**config.mk**
```make
export PLATFORM = asap7
export DESIGN_NAME = node_tx_port
export DESIGN_NICKNAME = d
export VERILOG_FILES = /design/src/rtl/node_tx_port.sv
export SDC_FILE = /design/constraint.sdc
export NUM_CORES = 1
export LEC_CHECK = 0
export BUFFER_PORTS_ARGS = -buffer_cell BUFx2_ASAP7_75t_R
export CAP_MARGIN = 20
export CORE_UTILIZATION = 49
export CORNER = WC
export DETAILED_ROUTE_END_ITERATION = 16
export PLACE_DENSITY = 0.81
export REMOVE_ABC_BUFFERS = 1
export SLEW_MARGIN = 10
export SYNTH_ARGS = -nofsm -noshare
export SYNTH_HDL_FRONTEND = slang
export SYNTH_SLANG_ARGS = --single-unit
```
**constraint.sdc**
```tcl
# times in ps, capacitances in fF
create_clock -name clk -period 480 [get_ports clk]
set_clock_uncertainty 10 [all_clocks]
set_input_delay 24 -clock clk [delete_from_list [all_inputs] [get_ports clk]]
set_output_delay 24 -clock clk [all_outputs]
set_load 5 [all_outputs]
```
**src/rtl/node_tx_port.sv**
```systemverilog
// node_tx_port: packet injector for one router link.
// Turns a packet request plus a stream of payload words into HEAD/BODY/TAIL
// (or HEAD_TAIL) flits. It picks one VC per packet round-robin, honours the
// downstream per-VC on/off flow control, and never interleaves packets.

package noc_params;
    localparam int VC_NUM            = 4;
    localparam int VC_SIZE           = $clog2(VC_NUM);
    localparam int DEST_ADDR_SIZE_X  = 2;
    localparam int DEST_ADDR_SIZE_Y  = 2;
    localparam int FLIT_DATA_SIZE    = 16;
    localparam int HEAD_PAYLOAD_SIZE = FLIT_DATA_SIZE - DEST_ADDR_SIZE_X - DEST_ADDR_SIZE_Y;

    typedef enum logic [1:0] {HEAD, BODY, TAIL, HEAD_TAIL} flit_label_t;

    typedef struct packed {
        logic [DEST_ADDR_SIZE_X-1:0]  x_dest;
        logic [DEST_ADDR_SIZE_Y-1:0]  y_dest;
        logic [HEAD_PAYLOAD_SIZE-1:0] head_pl;
    } head_data_t;

    typedef union packed {
        head_data_t                head_data;
        logic [FLIT_DATA_SIZE-1:0] bt_pl;
    } flit_data_t;

    typedef struct packed {
        flit_label_t        flit_label;
        logic [VC_SIZE-1:0] vc_id;
        flit_data_t         data;
    } flit_t;
endpackage

module node_tx_port #(
    parameter  int MAX_PKT_FLITS = 16,
    localparam int SIZE_W        = $clog2(MAX_PKT_FLITS + 1)
) (
    input  logic                                     clk,
    input  logic                                     rst,
    input  logic                                     pkt_valid_i,
    output logic                                     pkt_ready_o,
    input  logic [noc_params::DEST_ADDR_SIZE_X-1:0]  pkt_x_dest_i,
    input  logic [noc_params::DEST_ADDR_SIZE_Y-1:0]  pkt_y_dest_i,
    input  logic [noc_params::HEAD_PAYLOAD_SIZE-1:0] pkt_head_pl_i,
    input  logic [SIZE_W-1:0]                        pkt_size_i,
    input  logic                                     pl_valid_i,
    output logic                                     pl_ready_o,
    input  logic [noc_params::FLIT_DATA_SIZE-1:0]    pl_data_i,
    input  logic [noc_params::VC_NUM-1:0]            on_off_i,
    output noc_params::flit_t                        data_o,
    output logic                                     valid_flit_o,
    output logic                                     busy_o,
    output logic                                     pkt_done_o
);
    localparam int VC_NUM  = noc_params::VC_NUM;
    localparam int VC_SIZE = noc_params::VC_SIZE;
    localparam int XW      = noc_params::DEST_ADDR_SIZE_X;
    localparam int YW      = noc_params::DEST_ADDR_SIZE_Y;
    localparam int HW      = noc_params::HEAD_PAYLOAD_SIZE;

    typedef enum logic [1:0] {IDLE, HEAD, PAYLOAD} state_t;

    state_t             state, state_nxt;
    logic [XW-1:0]      x_q;
    logic [YW-1:0]      y_q;
    logic [HW-1:0]      hpl_q;
    logic [SIZE_W-1:0]  size_q;
    logic [SIZE_W-1:0]  remaining;
    logic [VC_SIZE-1:0] cur_vc;
    logic [VC_SIZE-1:0] rr_ptr;

    logic [SIZE_W-1:0]  size_eff;
    logic               sel_found;
    logic [VC_SIZE-1:0] sel_vc;
    logic [VC_SIZE-1:0] scan_idx;
    logic [VC_SIZE-1:0] rr_nxt;
    logic               accept;
    logic               head_fire;
    logic               pl_fire;
    logic               pl_go;
    logic               emit;
    logic               done_nxt;
    noc_params::flit_t  flit_nxt;

    assign busy_o = (state != IDLE);

    // Requested length normalised: 0 means a single flit, oversize clamps.
    always_comb begin
        size_eff = pkt_size_i;
        if (pkt_size_i == '0)
            size_eff = SIZE_W'(1);
        else if (pkt_size_i > SIZE_W'(MAX_PKT_FLITS))
            size_eff = SIZE_W'(MAX_PKT_FLITS);
    end

    // Round-robin VC pick: first enabled VC at or after rr_ptr, wrapping.
    always_comb begin
        sel_found = 1'b0;
        sel_vc    = '0;
        scan_idx  = '0;
        for (int i = 0; i < VC_NUM; i++) begin
            scan_idx = VC_SIZE'((int'(rr_ptr) + i) % VC_NUM);
            if (!sel_found && on_off_i[scan_idx]) begin
                sel_found = 1'b1;
                sel_vc    = scan_idx;
            end
        end
        rr_nxt = VC_SIZE'((int'(sel_vc) + 1) % VC_NUM);
    end

    // Next state, handshakes and the flit to be registered on this edge.
    always_comb begin
        state_nxt   = state;
        pkt_ready_o = 1'b0;
        pl_ready_o  = 1'b0;
        pl_go       = 1'b0;
        accept      = 1'b0;
        head_fire   = 1'b0;
        pl_fire     = 1'b0;
        emit        = 1'b0;
        done_nxt    = 1'b0;
        flit_nxt    = '0;
        case (state)
            IDLE: begin
                pkt_ready_o = 1'b1;
                if (pkt_valid_i) begin
                    accept    = 1'b1;
                    state_nxt = HEAD;
                end
            end
            HEAD: begin
                if (sel_found) begin
                    head_fire                       = 1'b1;
                    emit                            = 1'b1;
                    flit_nxt.vc_id                  = sel_vc;
                    flit_nxt.data.head_data.x_dest  = x_q;
                    flit_nxt.data.head_data.y_dest  = y_q;
                    flit_nxt.data.head_data.head_pl = hpl_q;
                    if (size_q == SIZE_W'(1)) begin
                        flit_nxt.flit_label = noc_params::HEAD_TAIL;
                        done_nxt            = 1'b1;
                        state_nxt           = IDLE;
                    end else begin
                        flit_nxt.flit_label = noc_params::HEAD;
                        state_nxt           = PAYLOAD;
                    end
                end
            end
            PAYLOAD: begin
                // Only the packet's own VC matters once it is underway.
                pl_go      = on_off_i[cur_vc];
                pl_ready_o = pl_go;
                if (pl_go && pl_valid_i) begin
                    pl_fire            = 1'b1;
                    emit               = 1'b1;
                    flit_nxt.vc_id     = cur_vc;
                    flit_nxt.data.bt_pl = pl_data_i;
                    if (remaining == SIZE_W'(1)) begin
                        flit_nxt.flit_label = noc_params::TAIL;
                        done_nxt            = 1'b1;
                        state_nxt           = IDLE;
                    end else begin
                        flit_nxt.flit_label = noc_params::BODY;
                    end
                end
            end
            default: state_nxt = IDLE;
        endcase
    end

    // FSM state register.
    always_ff @(posedge clk) begin
        if (rst) state <= IDLE;
        else     state <= state_nxt;
    end

    // Request capture, VC bookkeeping, flit counter and registered link outputs.
    always_ff @(posedge clk) begin
        if (rst) begin
            x_q          <= '0;
            y_q          <= '0;
            hpl_q        <= '0;
            size_q       <= '0;
            remaining    <= '0;
            cur_vc       <= '0;
            rr_ptr       <= '0;
            data_o       <= '0;
            valid_flit_o <= 1'b0;
            pkt_done_o   <= 1'b0;
        end else begin
            valid_flit_o <= emit;
            pkt_done_o   <= done_nxt;
            if (emit)
                data_o <= flit_nxt;
            if (accept) begin
                x_q    <= pkt_x_dest_i;
                y_q    <= pkt_y_dest_i;
                hpl_q  <= pkt_head_pl_i;
                size_q <= size_eff;
            end
            if (head_fire) begin
                cur_vc    <= sel_vc;
                rr_ptr    <= rr_nxt;
                remaining <= size_q - SIZE_W'(1);
            end else if (pl_fire) begin
                remaining <= remaining - SIZE_W'(1);
            end
        end
    end

endmodule

```
======== Word-level counts from Yosys, hierarchy flattened ========
Index checks and enable logic that the tools add are counted.
cells by class
  multiplexer cells ....................... 47
  magnitude comparators ................... 6
  add/subtract/negate cells ............... 6
  eq/ne operators ......................... 8
  reductions and logical operators ........ 12
operator list
  cell                                                  number
  2-to-1 mux 20 bit                                     2
  case mux 20 bit (2 select lines)                      1
  2-to-1 mux 2 bit                                      11
  2-to-1 mux 1 bit                                      21
  2-to-1 mux 5 bit                                      4
  < comparator 2 x 3 -> 1 bit (second input constant)   5
  binary-select mux 1 bit (select 2 bit)                5
  equality test 5 x 1 -> 1 bit (second input constant)  2
  subtractor 5 x 1 -> 5 bit (second input constant)     2
  != test 2 bit (second input constant)                 4
  case mux 2 bit (3 select lines)                       1
  > comparator 5 bit (second input constant)            1
  logical NOT 5 bit                                     1
  adder 2 x 1 -> 2 bit (second input constant)          2
  adder 2 bit (second input constant)                   2
  logical AND 1 bit                                     4
  case mux 1 bit (2 select lines)                       2
  AND reduction 4 bit                                   1
  nonzero test 2 bit                                    2
  logical NOT 1 bit                                     3
  equality test 2 x 1 -> 1 bit (second input constant)  1
  equality test 2 bit (second input constant)           1
  logical NOT 2 bit                                     1
word-level totals
  register bits ........................... 54
  bits of input ports ..................... 45
  output and inout bits ................... 25
  logic and storage cells ................. 92

======== Longest topological paths before layout ========
Gate-level depths: netlist of the first run.
  depth after elaboration ................. 15
  gate-level depth with buffers ........... 7
  gate-level depth less buffers ........... 5

======== Worst setup path after synthesis of the first run ========
No wires, ideal clock.
  path type ............................... flip-flop to flip-flop
  from .................................... reg cur_vc[1]
  to ...................................... reg remaining[3]
  library setup time ...................... 8.2 ps
  cell stages (with the launch flop) ...... 7
  data required time ...................... 461.8 ps
  clock period less this slack ............ 406.3 ps
  slack ................................... 73.7 ps
  path buffers ............................ 1
  arrival time ............................ 388.1 ps
  cell sequence ........................... DFFHQNx1 -> INVx1 -> AOI211x1 -> OR3x1 -> OR5x1 -> AO32x1 -> BUFx3
between the ends
  word-level cells in the longest chain between the ends .. 6
RTL lines
  element                                 line  text
  start, declared                         69    logic [VC_SIZE-1:0] cur_vc;
  start signal, assigned                  202   cur_vc <= sel_vc;
  binary-select mux 1 bit (select 2 bit)  151   pl_go = on_off_i[cur_vc];
  2-to-1 mux 1 bit (not written as such)  151
  logical AND 1 bit                       153   if (pl_go && pl_valid_i) begin
  2-to-1 mux 1 bit                        153
  2-to-1 mux 1 bit                        123   case (state)
  nonzero test 2 bit (no source line)     -
  end signal, assigned                    204   remaining <= size_q - SIZE_W'(1);
  end signal, assigned                    206   remaining <= remaining - SIZE_W'(1);
  end, declared                           68    logic [SIZE_W-1:0] remaining;
No other way between the ends. The select of a mux whose other input is x is not followed.
A chain may end at the register's enable or synchronous reset.

======== Worst setup path after layout of the first run ========
  from .................................... reg cur_vc[1]
  to ...................................... out pl_ready_o
between the ends
  word-level cells in the longest chain between the ends .. 3
RTL lines
  element                                 line  text
  binary-select mux 1 bit (select 2 bit)  151
  2-to-1 mux 1 bit (not written as such)  151
  2-to-1 mux 1 bit                        -
  end, declared                           47    output logic pl_ready_o,
No other way between the ends. The select of a mux whose other input is x is not followed.

==> impl_results.md, run 1 <==
* CTS Buffer Depth at 2
* Register clock-pin slew on the reported worst setup and hold paths at 81 ps
* Mean Syn Cell Area at 0.1227 sq um
* Main area contributors after synthesis: DFFHQNx1, OA21x2, OA211x2, BUFx2, INVx1
* Minimum clock period after layout at 466.6 ps
* CP max FO at 5
* # resized after CTS at 0
* NumNets Final at 507
* Predominant post-synthesis flop cell: DFFHQNx1
* Vias after detailed routing at 3,338
* Io pins at 70
* CP Data Required Time at 446 ps
* Cell accounting for the most synthesized area: DFFHQNx1
* Worst Setup Start Kind: register
* Period utilization at 97.20%
* Power after layout at 0.2473 mW
* Top cell type's share of synthesized area at 38.54%
* RD Place Congestion at 0.5773
* Slew @ Worst Pin at 169.4 ps
* Commonest cells in the netlist: INVx1, DFFHQNx1, BUFx2, OA21x2, AND3x1
* Largest net degree at the start of global routing at 37
* Width of the die at 11.13 um
* Hold path start: pkt_head_pl_i[0]
* WL M4 at 80 um
* Vias in the first global route at 3,270
* Pwr per Cell Area at 4701 nW/um^2
* Row cnt at 33
* First-pass GRT wire length at 1335 um
* Final setup viols at 0
* Crit. End Element: primary output
* DRC at 0
* Fillers at 410
* Port bufs at 69
* Max transition margin at 47.08%
* Die Ht at 11.13 um
* Hold path depth at 4
* HP Class: input port to register
* Post-layout utilization of the core at 65.08%
* Outcome: completed
* CTS tree: done
* Die area at 123.9 sq um
* WL final at 803 um
* DRT Pass-1 Iters at 2
* Core Area at 80.83 sq um
* Clock Tree Root: BUFx2
* Global route overflow at 0
* GRT Overall Usage at 8.065%
* Final Hold Fails at 0
* Antenna diode count at 0
* Netlist Area Pre-Place at 40.85 sq um
* Final hold slack at 9.359 ps
* Crit path arrival time at 433 ps
* Wirelength per Cell at 1.518 um
* Post-synthesis sequential area ratio at 38.54%
* CTS Buf Count at 5
* Max-Cap Viols at 0
* Vias/cell at 6.310
* First DRT Iteration DRCs at 93
* Peak supply drop at 1.732 mV
* Worst R2R Start: state[0]
* H-tree depth at 2
* Max-slew violation count at 0
* Post-synthesis cell count at 333
* Share of cells above drive strength 1 at 54.86%
* Synth warn at 1
* DP HPWL at 553.9 um
* R2R Path End: remaining[3]
* Reg2reg path depth at 6
* Initial Utilization at 50.54%
* FF+latch count, synth at 54
* CTS Sinks at 54
* M3 WL at 399 um
* Leakage at 664.5 nW
* WS Path Type: register to primary output
* Synth cell types at 29
* Detail Route Antenna Nets at 0
* Wire length on M2 at 286 um
* Max Freq at 2.143 GHz
* Ys async rst share at 0%
* Hold endpoint: hpl_q[0]
* Skew-Pair Late Insertion Delay at 90 ps
* P&R area growth vs syn at 28.77%
* Top-count cell post-synth: INVx1
* R2R Setup Slk at 47 ps
[registers in the layout (all words and copies together), names as in the netlist]
signal,cells
pkt_done_o,1
remaining,5
hpl_q,12
state,2
data_o,20
size_q,5
x_q,2
valid_flit_o,1
cur_vc,2
y_q,2
rr_ptr,2
[critical path: stages, from the launching register on]
cell and delay (ps):
DFFHQNx1 103, BUFx3 37, NAND2x1 13, OA211x2 67
OR4x1 65, INVx1 15, BUFx2 41
[kinds of logic (layout without fill, tap and decap cells)]
| family | count (synthesis) | after routing | synth area share [%] |
|---|---|---|---|
| xor gates and xnor gates | 4 | 4 | 1.570 |
| and+or+nand+nor | 84 | 84 | 18.95 |
| buffers and inverters | 95 | 225 | 13.45 |
| DFF | 54 | 54 | 38.54 |
| AOI/OAI and AO/OA | 96 | 96 | 27.48 |
[how the worst max path moves through the flow]
stage | start | to | slack [ps] | cells after the start
5_1_grt | cur_vc[1] | pl_ready_o | -2 | 6
2_1_floorplan | cur_vc[1] | remaining[3] | 42 | 5
3_3_place_gp | cur_vc[1] | data_o[16] | 59 | 6
4_1_cts | cur_vc[1] | pl_ready_o | 10 | 5
6_report | cur_vc[1] | pl_ready_o | 13 | 6
3_5_place_dp | cur_vc[1] | data_o[16] | 53 | 6
[through the flow]
stage / cell area, sq um / setup WS [ps] / instances / TNS (ps)
2_1_floorplan: 37.82 / 41.52 / 294 / 0
3_3_place_gp: 45.72 / 59.21 / 441 / 0
3_5_place_dp: 45.72 / 53.04 / 441 / 0
4_1_cts: 52.15 / 9.712 / 523 / 0
5_1_grt: 52.60 / -1.856 / 529 / -1.856
6_report: 52.60 / 13.44 / 529 / 0
[report_power, final]
| group | switching (mW) | internal, mW |
|---|---|---|
| Clock | 0.0347 | 0.0292 |
| Combinational | 0.0285 | 0.0346 |
| Sequential | 0.00431 | 0.115 |
| Total | 0.0675 | 0.179 |
[layout make-up]
class	instances	area (sq um)	share of cell area (%)
Multi-Input combinational cell	184	19.61	37.28
Sequential cell	54	15.75	29.93
Timing Repair Buffer	161	11.81	22.45
Clock buffer	7	0.9185	1.746
Inverter	56	2.479	4.712
Clock inverter	1	0.1166	0.2217
Tap cell	66	1.925	3.659
[placed cells by master (no fill, tap or decap), drive strengths merged]
master and n:
BUF 168, INV 57, DFFHQN 54, OA21 27, AND3 26, OA211 22, OR2 17, AO22 16
AO21 13, AND2 10, NOR2 7, NAND2 6, OR3 6, AO32 6, AOI21 5, AOI211 4
XNOR2 4, AND4 3, OR4 3, AND5 2, NOR3 2, NAND3 1, AO211 1, OR5 1
AO31 1, OA31 1
[repair_timing]
item / in CTS / in global routing
setup buffers: 0 / 1
endpoints found under the hold margin: 43 / 5
setup endpoints to repair: 0 / 1
hold buffers: 74 / 5
[layer usage]
| metal | GRT usage (%) | up-vias | part of all wire (%) |
|---|---|---|---|
| M3 | 17.61 | 200 | 50 |
| M5 | 2.951 | 0 | 4.5 |
| M7 | 0 | - | 0 |
| M6 | 0 | 0 | 0 |
| M2 | 15.82 | 1725 | 36 |
| M1 | - | 1370 | - |
| M4 | 2.580 | 43 | 10 |
(Power assumes the default switching activity.)
==> run 2, diff against run 1 <==
- CORE_UTILIZATION: 49 -> 55
- PLACE_DENSITY: 0.81 -> 0.88
==> run 2 against run 1 <==
  * Sequential cell count did not move
  * Sequential power barely moved
  * First-iteration DRC count fell by 17%
  * Non-clock buffer count fell by 4
  * Global-route usage rose by 1.2 points
  * Power fell by 8.2%
  * Register-to-register slack got worse by 27 ps
  * Critical endpoint unchanged
  * Highest routed layer unchanged
==> impl_results.md, run 2 (synthesis gave the netlist of run 1 again) <==
* Final Hold Fails at 0 (unchanged)
* Die Ht at 10.62 um (-4.6%)
* Max-slew violation count at 0 (unchanged)
* Io pins at 70 (unchanged)
* R2R Setup Slk at 19 ps (-27 ps)
* Wire length on M2 at 283 um (-1.0%)
* RD Place Congestion at 0.5488 (-4.9%)
* CTS Sinks at 54 (unchanged)
* Max-Cap Viols at 0 (unchanged)
* Global route overflow at 0 (unchanged)
* Antenna diode count at 0 (unchanged)
* Largest net degree at the start of global routing at 36 (-2.7%)
* WL M4 at 86 um (+7.5%)
* Largest registers: data_o (20), hpl_q (12)
* Non-Filler Instances at 520 (-1.7%)
* Most common cell after layout, fill and taps aside: BUFx2
* Wirelength per Cell at 1.617 um (+6.5%)
* CP startpoint: cur_vc[1]
* Outcome: completed
* Hold path depth at 4 (unchanged)
* Pwr per Cell Area at 4384 nW/um^2 (-6.7%)
* DRC at 0 (unchanged)
* Setup TNS Final at 0 ps (unchanged)
* Max reg flops at 20 (unchanged)
* Skew-Pair Late Insertion Delay at 89 ps (-2 ps)
* Initial Utilization at 56.85% (+6.3 points)
* Commonest non-fill, non-tap cells in the layout: BUFx2, DFFHQNx1, INVx1
* Port bufs at 69 (unchanged)
* Period utilization at 96.46% (-0.74 points)
* DRT Pass-1 Iters at 4 (+2)
* Clock Tree Root: BUFx2
* First-pass GRT wire length at 1358 um (+1.7%)
* GRT Overall Usage at 9.254% (+1.2 points)
* Minimum clock period after layout at 463.0 ps (-3.555 ps)
* H-tree depth at 2 (unchanged)
* Register clock-pin slew on the reported worst setup and hold paths at 74 ps (-6 ps)
* Hold path start: pl_data_i[12]
* Final hold slack at 3.995 ps (-5.364 ps)
* Crit. End Element: primary output
* First DRT Iteration DRCs at 77 (-17%)
* Worst R2R Start: cur_vc[1]
* Vias after detailed routing at 3,305 (-0.99%)
* Worst Setup Start Kind: register
* Slew @ Worst Pin at 169.4 ps (+0.07054 ps)
* Power after layout at 0.2269 mW (-8.2%)
* Vias/cell at 6.356 (+0.73%)
* Die area at 112.7 sq um (-9.0%)
* Detail Route Antenna Nets at 0 (unchanged)
* NumNets Final at 503 (-0.79%)
* R2R Path End: data_o[9]
* Width of the die at 10.62 um (-4.6%)
* Reg2reg path depth at 7 (+1)
* Core Area at 71.86 sq um (-11%)
* DP HPWL at 556.4 um (+0.45%)
* Final setup viols at 0 (unchanged)
* WL final at 841 um (+4.7%)
* P&R area growth vs syn at 26.70%
* CTS Buffer Depth at 2 (unchanged)
* CP Data Required Time at 446 ps (about the same)
* Max Freq at 2.160 GHz (+0.77%)
* CTS tree: done
* Worst setup path end: pl_ready_o
* WS Path Type: register to primary output
* Vias in the first global route at 3,239 (-0.95%)
* Most flops, register: data_o
* Row cnt at 31 (-6.1%)
* Crit path arrival time at 429 ps (-4 ps)
* Leakage at 653.2 nW (-1.7%)
* CTS Buf Count at 5 (unchanged)
* CP max FO at 5 (unchanged)
* Max transition margin at 47.06% (about the same)
* M3 WL at 427 um (+7.0%)
* Share of cells above drive strength 1 at 54.59% (-0.27 points)
* Fillers at 338 (-18%)
* HP Class: input port to register
* Dpl cells at 437 (-0.91%)
* Post-layout utilization of the core at 72.02% (+6.9 points)
* Peak supply drop at 1.352 mV (-22%)
[run 2: worst min-delay path by stage]
stage	endpoint
finish	data_o[12]
global route	data_o[12]
CTS	size_q[1]
detailed placement	state[0]
global placement	state[0]
floorplan	data_o[18]
[run 2: cell type report]
cell class	count	area, sq um	share of cell area [%]
multi-input combinational	184	19.61	37.89
timing repair buffer	157	11.56	22.34
sequential	54	15.75	30.42
clock buffer	5	0.3645	0.7042
tap	62	1.808	3.493
inverter	56	2.493	4.817
clock inverter	2	0.1750	0.3380
[run 2: where the power goes]
part	total [mW]	internal [mW]	switching (mW)
registers	0.120	0.115	0.00431
logic	0.0635	0.0343	0.0288
clock network	0.0437	0.0105	0.0332
total	0.227	0.160	0.0663
[run 2: per-stage QoR]
stage / setup slack (ps) / cell area, sq um
after floorplan: 41.52 / 37.82
final: 17.00 / 51.76
after CTS: 1.577 / 50.40
after global placement: 58.54 / 45.64
after global routing: -0.4131 / 51.76
after detailed placement: 48.60 / 45.64
[run 2: critical path, cell delays in order (launching register included)]
cell and delay, ps:
DFFHQNx1 107, BUFx3 38, NAND2x1 13, OA211x2 67, OR4x1 64, INVx1 16
BUFx3 35
[run 2: repair_timing]
action                     CTS  global route
hold buffers                57            17
pin swaps                    0             1
setup endpoints to repair    1             1
hold endpoints to repair    42            17
resized for setup            0             3
setup buffers                1             1
[run 2: metal layers]
layer  vias to the layer above  track usage [%]  share of wire (%)
M7                           -                0                  0
M6                           0                0                  0
M5                           0            3.926                5.1
M4                          47            3.374                 10
M3                         192            19.95                 51
M2                        1705            17.63                 34
M1                        1361                -                  -
==> run 3, diff against run 2 <==
- CTS_BUF_LIST: unset -> BUFx16f_ASAP7_75t_R
- clock period: 480 -> 560 ps (I/O delays scaled with it)
==> run 3 against run 2 <==
  * Cell area decreased by 8.9%
  * Critical endpoint is now data_o[6]
  * Via count shrank 11%
  * First-iteration DRC count is 7.8% lower
  * Wire length shrank 14%
  * Clock power up 110%
  * Critical path type is now register to register
  * Final cell count fell by 16%
  * Highest routed layer unchanged
  * Register-to-register slack improved by 61 ps
  * Core utilization is 6.4 points lower
  * Die area stayed put
==> impl_results.md, run 3 (synthesis gave the netlist of run 1 again) <==
* DRC at 0 (unchanged)
* Largest registers: data_o (20), hpl_q (12)
* CTS Sinks at 54 (unchanged)
* Minimum clock period after layout at 479.4 ps
* Slew @ Worst Pin at 247.9 ps (+78.50 ps)
* Row cnt at 31 (unchanged)
* Period utilization at 85.60%
* Commonest non-fill, non-tap cells in the layout: BUFx2, INVx1, DFFHQNx1
* Dpl cells at 430 (-1.6%)
* Global route overflow at 0 (unchanged)
* Largest net degree at the start of global routing at 52 (+44%)
* Vias in the first global route at 2,922 (-9.8%)
* Max reg flops at 20 (unchanged)
* Most common cell after layout, fill and taps aside: BUFx2
* Initial Utilization at 56.85% (unchanged)
* Clock Tree Root: BUFx16f
* CP max FO at 15 (+10)
* H-tree depth at 2 (unchanged)
* Crit. End Element: register
* DRT Pass-1 Iters at 3 (-1)
* HP Class: input port to register
* Max-slew violation count at 0 (unchanged)
* Worst-path cell chain: AND2x2, AOI211x1, OR3x1, BUFx2, AND3x1, OA21x2
* Die Ht at 10.62 um (unchanged)
* RSZ-0062 raised after global routing: false
* CTS tree: done
* Hold-fix buffers, CTS at 0 (-100%)
* Fillers at 373 (+10%)
* Register clock-pin slew on the reported worst setup and hold paths at 17 ps (-57 ps)
* Width of the die at 10.62 um (unchanged)
* Final Hold Fails at 0 (unchanged)
* Slowest stage delay, CP at 101 ps (-5 ps)
* Core Area at 71.86 sq um (unchanged)
* CP Data Required Time at 586 ps (+140 ps)
* Io pins at 70 (unchanged)
* Max-Cap Viols at 0 (unchanged)
* Setup TNS Final at 0 ps (unchanged)
* Leakage at 603.7 nW (-7.6%)
* Max transition margin at 22.52% (-25 points)
* Vias/cell at 6.694 (+5.3%)
* Skew-Pair Late Insertion Delay at 57 ps (-31 ps)
* Antenna diode count at 0 (unchanged)
* CTS Buffer Depth at 2 (unchanged)
* P&R area growth vs syn at 15.42%
* Share of cells above drive strength 1 at 44.41% (-10 points)
* Final setup viols at 0 (unchanged)
* Wirelength per Cell at 1.660 um (+2.6%)
* First DRT Iteration DRCs at 71 (-7.8%)
* Non-Filler Instances at 438 (-16%)
* Dpl ws at 87.98 ps (+39.38 ps)
* Post-CTS Setup Inserts at 0 (-1)
* Max Freq at 2.086 GHz
* GRT Overall Usage at 8.106% (-1.1 points)
* DP HPWL at 536.2 um (-3.6%)
* CTS Buf Count at 5 (unchanged)
* Outcome: completed
* Crit path arrival time at 506 ps (+77 ps)
* Detail Route Antenna Nets at 0 (unchanged)
* Setup WS post-layout at 80.63 ps (+63.63 ps)
* # resized after CTS at 0 (unchanged)
* Final hold slack at 3.207 ps (-0.7882 ps)
* Port bufs at 69 (unchanged)
* WL final at 727 um (-14%)
* Pwr per Cell Area at 5130 nW/um^2 (+17%)
* Most flops, register: data_o
* WS Path Type: register to register
* Worst Setup Start Kind: register
* Slowest CP cell: OR3x1
* NumNets Final at 420 (-17%)
* RD Place Congestion at 0.5793 (+5.6%)
* Die area at 112.7 sq um (unchanged)
* Vias after detailed routing at 2,932 (-11%)
* First-pass GRT wire length at 1208 um (-11%)
* Peak supply drop at 2.097 mV (+55%)
## run 3: changes by cell type in the layout (fill, tap and decap cells not counted)
| cell | before | now |
|---|---|---|
| BUFx16f | 0 | 6 |
| BUFx6f | 0 | 1 |
| BUFx3 | 8 | 0 |
| INVx1 | 53 | 54 |
| BUFx2 | 154 | 73 |
| INVx2 | 3 | 4 |
| INVx3 | 1 | 0 |
| INVx5 | 1 | 0 |
## run 3: final timing paths
kind                                 start         end  slack, ps  cells past startpoint
worst max-delay path             cur_vc[1]   data_o[6]         81                      6
worst max register to register   cur_vc[1]   data_o[6]         81                      6
worst min-delay path                   rst    state[0]          3                      2
worst min register to register  data_o[19]  data_o[19]         90                      2
## run 3: power by group
group | switching (mW) | leakage (nW) | internal [mW] | total, mW
logic | 0.0222 | 416 | 0.0238 | 0.0464
clock network | 0.0331 | 43.8 | 0.0584 | 0.0916
registers | 0.00386 | 144 | 0.0999 | 0.104
total | 0.0592 | 604 | 0.182 | 0.242
## run 3: worst max-delay path: cells and delay by family, from the launching register on
family	cells	cell delay (ps)
DFF	1	94
AOI/OAI and AO/OA	2	89
and+or+nand+nor	3	191
buffers and inverters	1	74
## run 3: final cells by class
cell class / count / area [sq um] / area share, %
clock inverters: 2 / 0.1166 / 0.2474
flip-flops and latches: 54 / 15.75 / 33.40
clock buffers: 6 / 1.925 / 4.082
well taps: 62 / 1.808 / 3.834
repair buffers: 74 / 5.468 / 11.60
multi-input cells: 184 / 19.61 / 41.59
inverters: 56 / 2.479 / 5.257
## run 3: metal layers
layer / routed length (um) / track usage [%] / up-vias / part of all wire, %
M1: - / - / 1196 / -
M5: 34 / 3.058 / 0 / 4.7
M2: 262 / 16.29 / 1513 / 36
M4: 77 / 3.157 / 39 / 11
M6: 0 / 0 / 0 / 0
M3: 353 / 16.88 / 184 / 49
M7: 0 / 0 / - / 0
## run 3: through the flow
stage                     instance area (sq um)  power (mW)  utilization [%]
final                                     47.15      0.2419            65.61
after global routing                      47.15      0.2476            65.61
after CTS                                 47.15      0.2424            65.61
after detailed placement                  45.11      0.1525            62.77
after global placement                    45.11      0.1519            62.77
after floorplan                           37.82      0.1411                -
